$ cat src/rtl/evo_dbus_csr_master.sv
// Bridges the 8-bit AVR I/O dbus to a 32-bit Avalon-MM CSR master port.
// Latency: strobe is asserted the cycle after the CMD write; done is visible one cycle after slave completion.
// Backpressure: avm_* are held stable while avm_waitrequest is high; an abort fires after TIMEOUT_CYC cycles.
module evo_dbus_csr_master #(
    parameter int         CSR_AWIDTH  = 12,
    parameter int         CSR_DWIDTH  = 32,
    parameter logic [5:0] BASE_ADR    = 6'h20,
    parameter int         TIMEOUT_CYC = 256
) (
    input  logic                  clk,
    input  logic                  reset,
    input  logic [5:0]            adr,
    input  logic [7:0]            dbus_in,
    output logic [7:0]            dbus_out,
    input  logic                  iore,
    input  logic                  iowe,
    output logic                  io_out_en,
    output logic [CSR_AWIDTH-1:0] avm_address,
    output logic                  avm_read,
    output logic                  avm_write,
    output logic [CSR_DWIDTH-1:0] avm_writedata,
    input  logic                  avm_waitrequest,
    input  logic [CSR_DWIDTH-1:0] avm_readdata,
    input  logic                  avm_readdatavalid,
    output logic                  done_pulse
);

    localparam int CW = $clog2(TIMEOUT_CYC) + 1;

    typedef enum logic [2:0] {
        S_IDLE,
        S_WR,
        S_RD_REQ,
        S_RD_WAIT,
        S_FIN
    } state_t;

    state_t          state;
    state_t          state_d;

    logic [7:0]      adrl_q;
    logic [3:0]      adrh_q;
    logic [31:0]     data_q;
    logic            busy;
    logic            done;
    logic            err;
    logic [CW-1:0]   tmo_cnt;

    logic [5:0]      off;
    logic            sel;
    logic            stage_we;
    logic            cmd_we;
    logic            start_wr;
    logic            start_rd;
    logic            tmo_hit;
    logic            rd_hit;
    logic            wr_d;
    logic            rd_d;
    logic            fin_ok;
    logic            abort;
    logic [15:0]     full_adr;

    // Address decode: the block spans BASE_ADR..BASE_ADR+6.
    assign off       = adr - BASE_ADR;
    assign sel       = (off <= 6'd6);
    assign io_out_en = iore && sel;
    assign stage_we  = iowe && sel && (off != 6'd6) && !busy;
    assign cmd_we    = iowe && sel && (off == 6'd6);
    // Write wins when both start bits are set.
    assign start_wr  = cmd_we && (state == S_IDLE) && dbus_in[0];
    assign start_rd  = cmd_we && (state == S_IDLE) && !dbus_in[0] && dbus_in[1];
    assign tmo_hit   = (tmo_cnt >= CW'(TIMEOUT_CYC - 1));
    // Read data is only accepted while a read is actually outstanding.
    assign rd_hit    = avm_readdatavalid &&
                       (((state == S_RD_REQ) && !avm_waitrequest) || (state == S_RD_WAIT));
    assign full_adr  = {4'b0000, adrh_q, adrl_q};

    // State register.
    always_ff @(posedge clk) begin
        if (reset) state <= S_IDLE;
        else       state <= state_d;
    end

    // Next-state logic; completion takes priority over timeout in the same cycle.
    always_comb begin
        state_d = state;
        unique case (state)
            S_IDLE: begin
                if (start_wr)      state_d = S_WR;
                else if (start_rd) state_d = S_RD_REQ;
            end
            S_WR: begin
                if (!avm_waitrequest) state_d = S_FIN;
                else if (tmo_hit)     state_d = S_IDLE;
            end
            S_RD_REQ: begin
                if (!avm_waitrequest) state_d = avm_readdatavalid ? S_FIN : S_RD_WAIT;
                else if (tmo_hit)     state_d = S_IDLE;
            end
            S_RD_WAIT: begin
                if (avm_readdatavalid) state_d = S_FIN;
                else if (tmo_hit)      state_d = S_IDLE;
            end
            S_FIN:   state_d = S_IDLE;
            default: state_d = S_IDLE;
        endcase
    end

    // Output decode: next strobe values plus completion/abort events.
    always_comb begin
        wr_d   = (state_d == S_WR);
        rd_d   = (state_d == S_RD_REQ);
        fin_ok = (state != S_FIN) && (state_d == S_FIN);
        abort  = ((state == S_WR) || (state == S_RD_REQ) || (state == S_RD_WAIT)) &&
                 (state_d == S_IDLE);
    end

    // Staging registers, Avalon outputs, status and timeout counter.
    always_ff @(posedge clk) begin
        if (reset) begin
            adrl_q        <= '0;
            adrh_q        <= '0;
            data_q        <= '0;
            busy          <= 1'b0;
            done          <= 1'b0;
            err           <= 1'b0;
            done_pulse    <= 1'b0;
            tmo_cnt       <= '0;
            avm_read      <= 1'b0;
            avm_write     <= 1'b0;
            avm_address   <= '0;
            avm_writedata <= '0;
        end else begin
            avm_write  <= wr_d;
            avm_read   <= rd_d;
            done_pulse <= fin_ok || abort;

            if (stage_we) begin
                unique case (off)
                    6'd0:    adrl_q         <= dbus_in;
                    6'd1:    adrh_q         <= dbus_in[3:0];
                    6'd2:    data_q[7:0]    <= dbus_in;
                    6'd3:    data_q[15:8]   <= dbus_in;
                    6'd4:    data_q[23:16]  <= dbus_in;
                    6'd5:    data_q[31:24]  <= dbus_in;
                    default: ;
                endcase
            end

            if (start_wr || start_rd) begin
                busy          <= 1'b1;
                done          <= 1'b0;
                err           <= 1'b0;
                avm_address   <= full_adr[CSR_AWIDTH-1:0];
                avm_writedata <= data_q;
            end

            if (rd_hit) data_q <= avm_readdata;

            if (fin_ok) begin
                busy <= 1'b0;
                done <= 1'b1;
            end
            if (abort) begin
                busy <= 1'b0;
                done <= 1'b1;
                err  <= 1'b1;
            end

            if ((state == S_WR) || (state == S_RD_REQ) || (state == S_RD_WAIT))
                tmo_cnt <= tmo_cnt + CW'(1);
            else
                tmo_cnt <= '0;
        end
    end

    // dbus read mux; returns the current (pre-edge) register contents.
    always_comb begin
        dbus_out = 8'h00;
        if (sel) begin
            unique case (off)
                6'd0:    dbus_out = adrl_q;
                6'd1:    dbus_out = {4'b0000, adrh_q};
                6'd2:    dbus_out = data_q[7:0];
                6'd3:    dbus_out = data_q[15:8];
                6'd4:    dbus_out = data_q[23:16];
                6'd5:    dbus_out = data_q[31:24];
                6'd6:    dbus_out = {5'b00000, err, done, busy};
                default: dbus_out = 8'h00;
            endcase
        end
    end

endmodule
$ cat config.mk
export PLATFORM = ihp-sg13g2
export DESIGN_NAME = evo_dbus_csr_master
export DESIGN_NICKNAME = d
export VERILOG_FILES = /design/src/rtl/evo_dbus_csr_master.sv
export SDC_FILE = /design/constraint.sdc
export NUM_CORES = 1
export LEC_CHECK = 0
export BUFFER_PORTS_ARGS = -buffer_cell sg13g2_buf_4
export CAP_MARGIN = 25
export CELL_PAD_IN_SITES_DETAIL_PLACEMENT = 1
export CELL_PAD_IN_SITES_GLOBAL_PLACEMENT = 1
export CORE_MARGIN = 35
export CORE_UTILIZATION = 45
export CTS_BUF_LIST = sg13g2_buf_16
export DETAILED_ROUTE_END_ITERATION = 8
export GPL_TIMING_DRIVEN = 0
export PLACE_DENSITY_LB_ADDON = 0.1
export SKIP_CTS_REPAIR_TIMING = 1
export SYNTH_ARGS = -nofsm -noshare
export SYNTH_HDL_FRONTEND = slang
export SYNTH_SLANG_ARGS = --single-unit
$ cat constraint.sdc
create_clock -name clk -period 3.06 [get_ports clk]
set_clock_uncertainty 0.1 [all_clocks]
set_input_delay 0.765 -clock clk [delete_from_list [all_inputs] [get_ports clk]]
set_output_delay 0.765 -clock clk [all_outputs]
set_load 0.03 [all_outputs]
==> impl_metrics.tcl, run 1 <==
set metrics [dict create \
    clock_latency_ps 220 \
    syn_inst 610 \
    clock_path_buffers 2 \
    wirelength_um 28200 \
    route.detailed.drc 0 \
    cts_max_level 4 \
    synth_area_sq_mm 0.00989 \
    io_pins 108 \
    coreArea_sq_mm 0.0212 \
    grtUsageTotal 0.0782 \
    grt_antenna_before_repair 0 \
    rsz0062_at_grt "false" \
    die_x_um 218 \
    mostFrequentLayoutCell "a21oi_1" \
    arrival_ps 2090 \
    worstSetupPathType "primary input to output port" \
    ys_seq_area_frac 0.525 \
    timing.rr.end "avm_address[7]" \
    max-slew-margin-rel 0.860 \
    start_util 0.466 \
    crit_start "adr[0]" \
    clkSinkCount 106 \
    endpoint "dbus_out[2]" \
    port_buffers 101 \
    max_freq_ghz 0.339 \
    hold_viol_final 0 \
    worst-endpoint-required_ps 2190 \
    reg2reg_slack_ps 1060 \
    cts_root_buffer "buf_16" \
    reg2reg_depth 11 \
    synth.distinct_cells 32 \
    die_y_um 218 \
    synthToLayoutAreaGrowth_pct 33.2 \
    worst_pin_slew_ps 351 \
    cp_slowest_stage_delay_ps 220 \
    ir_worst_vdd_uv 3840 \
    r2r-start "state[1]" \
    grt_max_degree 17 \
    via_per_inst 5.77 \
    hpwlAfterDp_um 23700 \
    syn_area_per_cell_sq_um 16.2 \
    setup_viol 0 \
    cp-end-kind "output port" \
    drive_gt1_frac 0.167 \
    overflow 0 \
    mostFrequentLayoutCells "a21oi_1 (121), nand2_1 (113), buf_4 (112)" \
    grt_pass1_vias 5219 \
    maxSlewViolCount 0 \
    gp_routability_congestion 0.503 \
    max_cap_viol_count 0 \
    crit_path_max_fanout 8 \
    drv_fanout 1 \
    via_count 5046 \
    failed_checks "max-fanout violations" \
    die-area_sq_mm 0.0476 \
    path_buf_inv 6 \
    wire_per_inst_um 32.3 \
    crit_slowest_cell "buf_1" \
    setup_tns_ps 0 \
    cts_tree "done" \
    nNetsFinal 922 \
    crit_family "buffers and inverters" \
    path_clk_slew_ps 30 \
    antenna_left 0 \
    min_period_ps 2950 \
    n_tap_cell 0 \
    cpMostUsedCell "buf_4" \
    fin_crit_sh 0.965 \
    min_path_type "flop to flop" \
    powerDensity_mw_per_mm2 246 \
    yosys_warnings 1 \
    grt_pass1_wl_um 41100 \
    first_pass_iters 4 \
    p_leak_uw 0.496 \
    drt_iter0_markers 231 \
    place_ws_ps 61.5 \
    start_kind "primary input" \
    insertedDiodeCount 0 \
    final.setup.worst_slack_ps 106 \
    rows 38 \
    status "finished, violations left" \
    ys_ff_latch 106 \
    cts_buffers 17 \
    crit_cells 10 \
    path_cells "buf_4 > buf_4 > buf_1 > buf_1 > buf_2 > mux4_1 > nand2_1 > o21ai_1 > nor2b_1 > buf_4" \
]
[cells in the mapped netlist]
master | number | area, sq um
mux2_1 | 19 | 345
nor4_1 | 4 | 43.5
xnor2_1 | 2 | 29.0
mux4_1 | 3 | 114
nor3_1 | 6 | 54.4
or3_1 | 1 | 12.7
nor2_1 | 33 | 240
o21ai_1 | 29 | 263
buf_2 | 8 | 72.6
nor2b_1 | 23 | 209
tiehi | 1 | 7.26
a21oi_1 | 121 | 1100
buf_8 | 1 | 23.6
inv_1 | 24 | 131
a221oi_1 | 4 | 58.1
nor2_2 | 1 | 10.9
nand2_1 | 113 | 820
and3_1 | 3 | 38.1
or2_1 | 6 | 54.4
nand3_1 | 21 | 191
nor3_2 | 1 | 16.3
nand3b_1 | 1 | 12.7
buf_1 | 30 | 218
nand4_1 | 6 | 65.3
buf_4 | 11 | 160
dfrbpq_1 | 106 | 5190
and2_1 | 3 | 27.2
and4_1 | 2 | 29.0
nand2b_1 | 7 | 63.5
xor2_1 | 6 | 87.1
a22oi_1 | 9 | 97.6
nor4_2 | 5 | 109
[report_power, final]
group / switching [uW] / internal, uW
registers: 2.19 / 1880
clock network: 406 / 807
logic: 84.6 / 55.5
[through the flow]
stage               instance area (sq um)  instances  utilization  total power, uW  hold WS, ps
floorplan                           10700        715            -             1960          178
global placement                    12100        816        0.571             2020          189
detailed placement                  12400        851        0.583             2030          191
CTS                                 13200        874        0.621             3250          199
global route                        13200        874        0.621             3310          210
finish                              13200        874        0.621             3240          193
[worst reg2reg max path, stage by stage (launching register included)]
cell and delay [ps]:
dfrbpq_1 170, buf_4 70, buf_1 130, or2_1 150
nor4_2 170, nand3_1 220, buf_2 170, buf_1 240
buf_4 150, buf_1 150, nand2_1 80, a21oi_1 80
[layer usage]
metal	vias to the layer above	routed length [um]	track usage
Metal5	-	34	0
Metal4	2	1230	0.00134
Metal3	125	11600	0.119
Metal2	2337	15300	0.201
Metal1	2582	-	-
[area by class of cell]
cell class                 instances  area [sq um]
fill                            1418          8060
clock inverter                     6          32.7
inverter                          24           131
timing repair buffer             136          1720
sequential                       106          5190
multi-input combinational        429          4090
tie                              106           769
clock buffer                      17           771
buffer                            50           474
[flip-flops by register name, indices dropped and copies added, names as in the netlist]
register	count
avm_read	1
busy	1
state	3
done	1
adrh_q	4
data_q	32
avm_writedata	32
adrl_q	8
err	1
avm_address	12
done_pulse	1
avm_write	1
tmo_cnt	9
[kinds of logic (layout without fill, tap and decap cells)]
kind of cell | after synthesis | in the layout | share of synthesized area
simple gates | 236 | 236 | 0.202
xor+xnor | 8 | 8 | 0.0117
buf+inv | 74 | 233 | 0.0611
compound gates | 163 | 163 | 0.153
mux | 22 | 22 | 0.0464
other cells | 1 | 106 | 0.000734
flops | 106 | 106 | 0.525
[how the worst min path moves through the flow]
stage	startpoint	endpoint	depth (start not counted)
2_1_floorplan	err	err	2
3_3_place_gp	avm_writedata[0]	avm_writedata[0]	2
3_5_place_dp	avm_writedata[4]	avm_writedata[4]	2
4_1_cts	avm_writedata[4]	avm_writedata[4]	2
5_1_grt	avm_writedata[6]	avm_writedata[6]	2
6_report	avm_writedata[4]	avm_writedata[4]	2
(Power assumes the default switching activity.)
==> inputs of run 2 (changes only) <==
Settings changed: CORE_UTILIZATION 45 to 48, CTS_CLUSTER_SIZE set to 4.
==> run 2 against run 1 <==
  * The flow still finishes with violations (max-fanout violations)
  * Combinational power is essentially flat
  * Design area is essentially flat
  * Clock power hardly changed
  * Sequential power is essentially flat
  * Sequential cell count is the same
  * Die area shrank 4.3%
  * Setup slack better by 14 ps
  * Wire length is 3.5% higher
  * Via count rose by 1.6%
  * First-iteration DRC count rose by 60%
  * Critical path depth down 1
  * Sequential share of layout area is essentially flat
  * Critical path type unchanged
  * Largest power group unchanged
==> impl_metrics.tcl, run 2 (same netlist as run 1, synthesis figures left out) <==
set metrics [dict create \
    status "finished, violations left" \
    failed_checks "max-fanout violations" \
    clock_path_buffers 2 \
    drive_gt1_frac 0.166 \
    overflow 0 \
    drv_fanout 1 \
    grt_pass1_wl_um 42500 \
    wire_per_inst_um 33.4 \
    mostFrequentLayoutCells "a21oi_1 (121), nand2_1 (113), buf_4 (112)" \
    coreArea_sq_mm 0.0200 \
    r2r-start "state[1]" \
    start_util 0.494 \
    nNetsFinal 922 \
    via_per_inst 5.87 \
    via_count 5129 \
    rows 37 \
    n_tap_cell 0 \
    grt_max_degree 17 \
    crit_path_max_fanout 8 \
    synthToLayoutAreaGrowth_pct 33.2 \
    die_y_um 214 \
    cts_tree "done" \
    stdcell_area_sq_mm 0.0132 \
    min_path_type "flop to flop" \
    arrival_ps 2070 \
    p_leak_uw 0.414 \
    grt_antenna_before_repair 0 \
    cts_max_level 4 \
    route.detailed.drc 0 \
    max-slew-margin-rel 0.832 \
    cts_buffers 17 \
    fin_crit_sh 0.961 \
    gp_routability_congestion 0.547 \
    insertedDiodeCount 0 \
    worstHoldEndpoint "avm_writedata[25]" \
    mostFrequentLayoutCell "a21oi_1" \
    grt_pass1_vias 5361 \
    place_ws_ps 160 \
    setup_viol 0 \
    fin_util 0.659 \
    min_period_ps 2940 \
    io_pins 108 \
    nFillCells 1335 \
    port_buffers 101 \
    regArea_sq_mm 0.00519 \
    cp-end-kind "output port" \
    drt_iter0_markers 369 \
    antenna_left 0 \
    multi_input_area_sq_mm 0.00409 \
    reg2reg_depth 11 \
    wirelength_um 29200 \
    worst_pin_slew_ps 422 \
    whs_path_depth 2 \
    hpwlAfterDp_um 23600 \
    final.setup.worst_slack_ps 121 \
    setup_tns_ps 0 \
    clkSinkCount 106 \
    reg2reg_slack_ps 1040 \
    worst-endpoint-required_ps 2190 \
    die-area_sq_mm 0.0456 \
    clock_latency_ps 210 \
    die_x_um 214 \
    powerDensity_mw_per_mm2 246 \
    top_regs "avm_writedata x32, data_q x32, avm_address x12" \
    start_kind "primary input" \
    ir_worst_vdd_uv 4320 \
    rsz0062_at_grt "false" \
    grtUsageTotal 0.0847 \
    max_freq_ghz 0.340 \
    maxSlewViolCount 0 \
    hold_viol_final 0 \
    worstSetupPathType "primary input to output port" \
    timing.rr.end "avm_address[6]" \
    power_uw 3240 \
    first_pass_iters 4 \
    dpl-instance-area_sq_mm 0.0124 \
    min_from "avm_writedata[25]" \
    path_clk_slew_ps 30 \
    cts_root_buffer "buf_16" \
    max_cap_viol_count 0 \
]
[run 2: metal layers]
metal	wire length, um	share of wire	vias up	global-route usage
Metal1	-	-	2580	-
Metal2	15600	0.53	2384	0.215
Metal3	12500	0.43	162	0.130
Metal4	1100	0.038	3	0.00230
Metal5	38	0.0013	-	0
[run 2: per-stage QoR]
| step | instances | hold WS [ps] |
|---|---|---|
| after global routing | 874 | 193 |
| after floorplan | 715 | 178 |
| after global placement | 816 | 188 |
| after detailed placement | 851 | 192 |
| after CTS | 874 | 199 |
| final | 874 | 195 |
[run 2: cell type report]
cell class | count | area share
Sequential cell | 106 | 0.394
Multi-Input combinational cell | 429 | 0.310
Timing Repair Buffer | 136 | 0.131
Clock buffer | 17 | 0.0585
Tie cell | 106 | 0.0584
Buffer | 50 | 0.0359
Inverter | 24 | 0.00991
Clock inverter | 6 | 0.00248
[run 2: how the worst max path moves through the flow]
stage                     depth (start not counted)    from          end
after detailed placement                          9  adr[0]  dbus_out[0]
after global routing                              9  adr[0]  dbus_out[1]
after CTS                                         9  adr[0]  dbus_out[0]
final                                             9  adr[0]  dbus_out[0]
after global placement                            8  adr[0]  dbus_out[2]
after floorplan                                   6  adr[1]  dbus_out[0]
[run 2: critical path, stage by stage]
cell,delay [ps]
buf_4,80
buf_4,100
buf_1,210
inv_1,180
nor2_2,190
a22oi_1,140
o21ai_1,110
nor2b_1,160
buf_4,150
[run 2: report_power, final]
group          internal, uW  switching (uW)  total [uW]
Clock                   807             412        1220
Combinational          55.3            84.9         140
Sequential             1880            2.25        1880
Total                  2740             499        3240
==> inputs of run 3 (changes only) <==
Settings changed: CORE_UTILIZATION 48 to 44.
Clock period 3.06 ns to 3.3 ns, I/O delays scaled along.
==> run 3 against run 2 <==
  * The run still ends with max-fanout violations unresolved
  * First-iteration DRC count fell by 26%
  * Sequential share of layout area stayed put
  * Combinational power decreased by 8%
  * Design area is the same
  * Die area up 6.1%
==> impl_metrics.tcl, run 3 (same netlist as run 1, synthesis figures left out) <==
set metrics [dict create \
    grt_antenna_before_repair 0 \
    hold_viol_final 0 \
    drive_gt1_frac 0.166 \
    status "finished, violations left" \
    max_freq_ghz 0.317 \
    cp_slowest_stage_delay_ps 220 \
    cp-end-kind "output port" \
    clkSinkCount 106 \
    clock_latency_ps 220 \
    crit_family "buffers and inverters" \
    mostFrequentLayoutCell "a21oi_1" \
    gp_routability_congestion 0.500 \
    coreArea_sq_mm 0.0215 \
    nNetsFinal 922 \
    start_kind "primary input" \
    fin_util 0.613 \
    die_y_um 220 \
    powerDensity_mw_per_mm2 228 \
    via_count 4969 \
    first_pass_iters 4 \
    path_clk_slew_ps 30 \
    hpwlAfterDp_um 23700 \
    wire_per_inst_um 32.0 \
    setup_viol 0 \
    rsz0062_at_grt "false" \
    ir_worst_vdd_uv 12500 \
    worst_pin_slew_ps 340 \
    grt_pass1_vias 5286 \
    wirelength_um 28000 \
    failed_checks "max-fanout violations" \
    io_pins 108 \
    cts_max_level 4 \
    grt_max_degree 17 \
    drt_iter0_markers 274 \
    via_per_inst 5.69 \
    min_period_ps 3150 \
    grtUsageTotal 0.0767 \
    cts_tree "done" \
    antenna_left 0 \
    max_cap_viol_count 0 \
    setup_tns_ps 0 \
    min_path_type "flop to flop" \
    arrival_ps 2230 \
    max-slew-margin-rel 0.865 \
    worstSetupPathType "primary input to output port" \
    path_cells "buf_4 > buf_4 > buf_1 > buf_1 > buf_1 > mux4_1 > nand2_1 > o21ai_1 > nor2b_1 > buf_4" \
    rows 38 \
    die_x_um 220 \
    path_buf_inv 6 \
    mostFrequentLayoutCells "a21oi_1 (121), nand2_1 (113), buf_4 (112)" \
    maxSlewViolCount 0 \
    crit_path_max_fanout 8 \
    clock_path_buffers 2 \
    cts_buffers 17 \
    drv_fanout 1 \
    n_tap_cell 0 \
    hold_ws_ps 199 \
    fin_crit_sh 0.955 \
    nFillCells 1437 \
    insertedDiodeCount 0 \
    p_leak_uw 0.510 \
    overflow 0 \
    die-area_sq_mm 0.0484 \
    grt_pass1_wl_um 41000 \
    top_regs "avm_writedata x32, data_q x32, avm_address x12" \
    port_buffers 101 \
    synthToLayoutAreaGrowth_pct 33.2 \
    worst-endpoint-required_ps 2370 \
    start_util 0.460 \
    cts_root_buffer "buf_16" \
    crit_slowest_cell "buf_1" \
    route.detailed.drc 0 \
]
## run 3: cell counts in the layout (fill, tap and decap cells not counted)
No cell type changed its count.
## run 3: layer usage
metal,track usage,vias up,share of wire,routed length [um]
Metal4,0.000978,0,0.027,751
Metal5,0,-,0,0
Metal1,-,2578,-,-
Metal3,0.117,97,0.42,11600
Metal2,0.197,2294,0.56,15600
## run 3: area by class of cell
cell class	count	area, sq um	share of cell area
Tie cell	106	769	0.0584
Timing Repair Buffer	136	1720	0.131
Clock buffer	17	771	0.0585
Sequential cell	106	5190	0.394
Multi-Input combinational cell	429	4090	0.310
Buffer	50	474	0.0359
Inverter	24	131	0.00991
Clock inverter	6	32.7	0.00248
## run 3: final timing paths
check	from	end	slack, ps	depth (start not counted)
min reg2reg	avm_writedata[8]	avm_writedata[8]	200	2
max reg2reg	state[1]	avm_writedata[2]	1290	11
max	adr[0]	dbus_out[2]	150	10
min	avm_writedata[8]	avm_writedata[8]	200	2
## run 3: worst register-to-register path: cells and delay by family (launching register included)
| family | cells | stage delay, ps |
|---|---|---|
| AO/OA/AOI/OAI | 1 | 80 |
| buffers and inverters | 6 | 920 |
| AND/OR/NAND/NOR | 4 | 640 |
| flip-flops | 1 | 170 |
## run 3: per-stage QoR
step	std cells	area, sq um	total power [uW]	setup WS (ps)
2_1_floorplan	715	10700	1820	711
3_5_place_dp	851	12400	1890	168
6_report	874	13200	3000	147
5_1_grt	874	13200	3070	45.6
4_1_cts	874	13200	3010	162
3_3_place_gp	816	12100	1880	498
## run 3: power breakdown
part / internal (uW) / switching (uW)
clock network: 749 / 376
registers: 1740 / 2.02
logic: 51.4 / 77.4
total: 2540 / 455
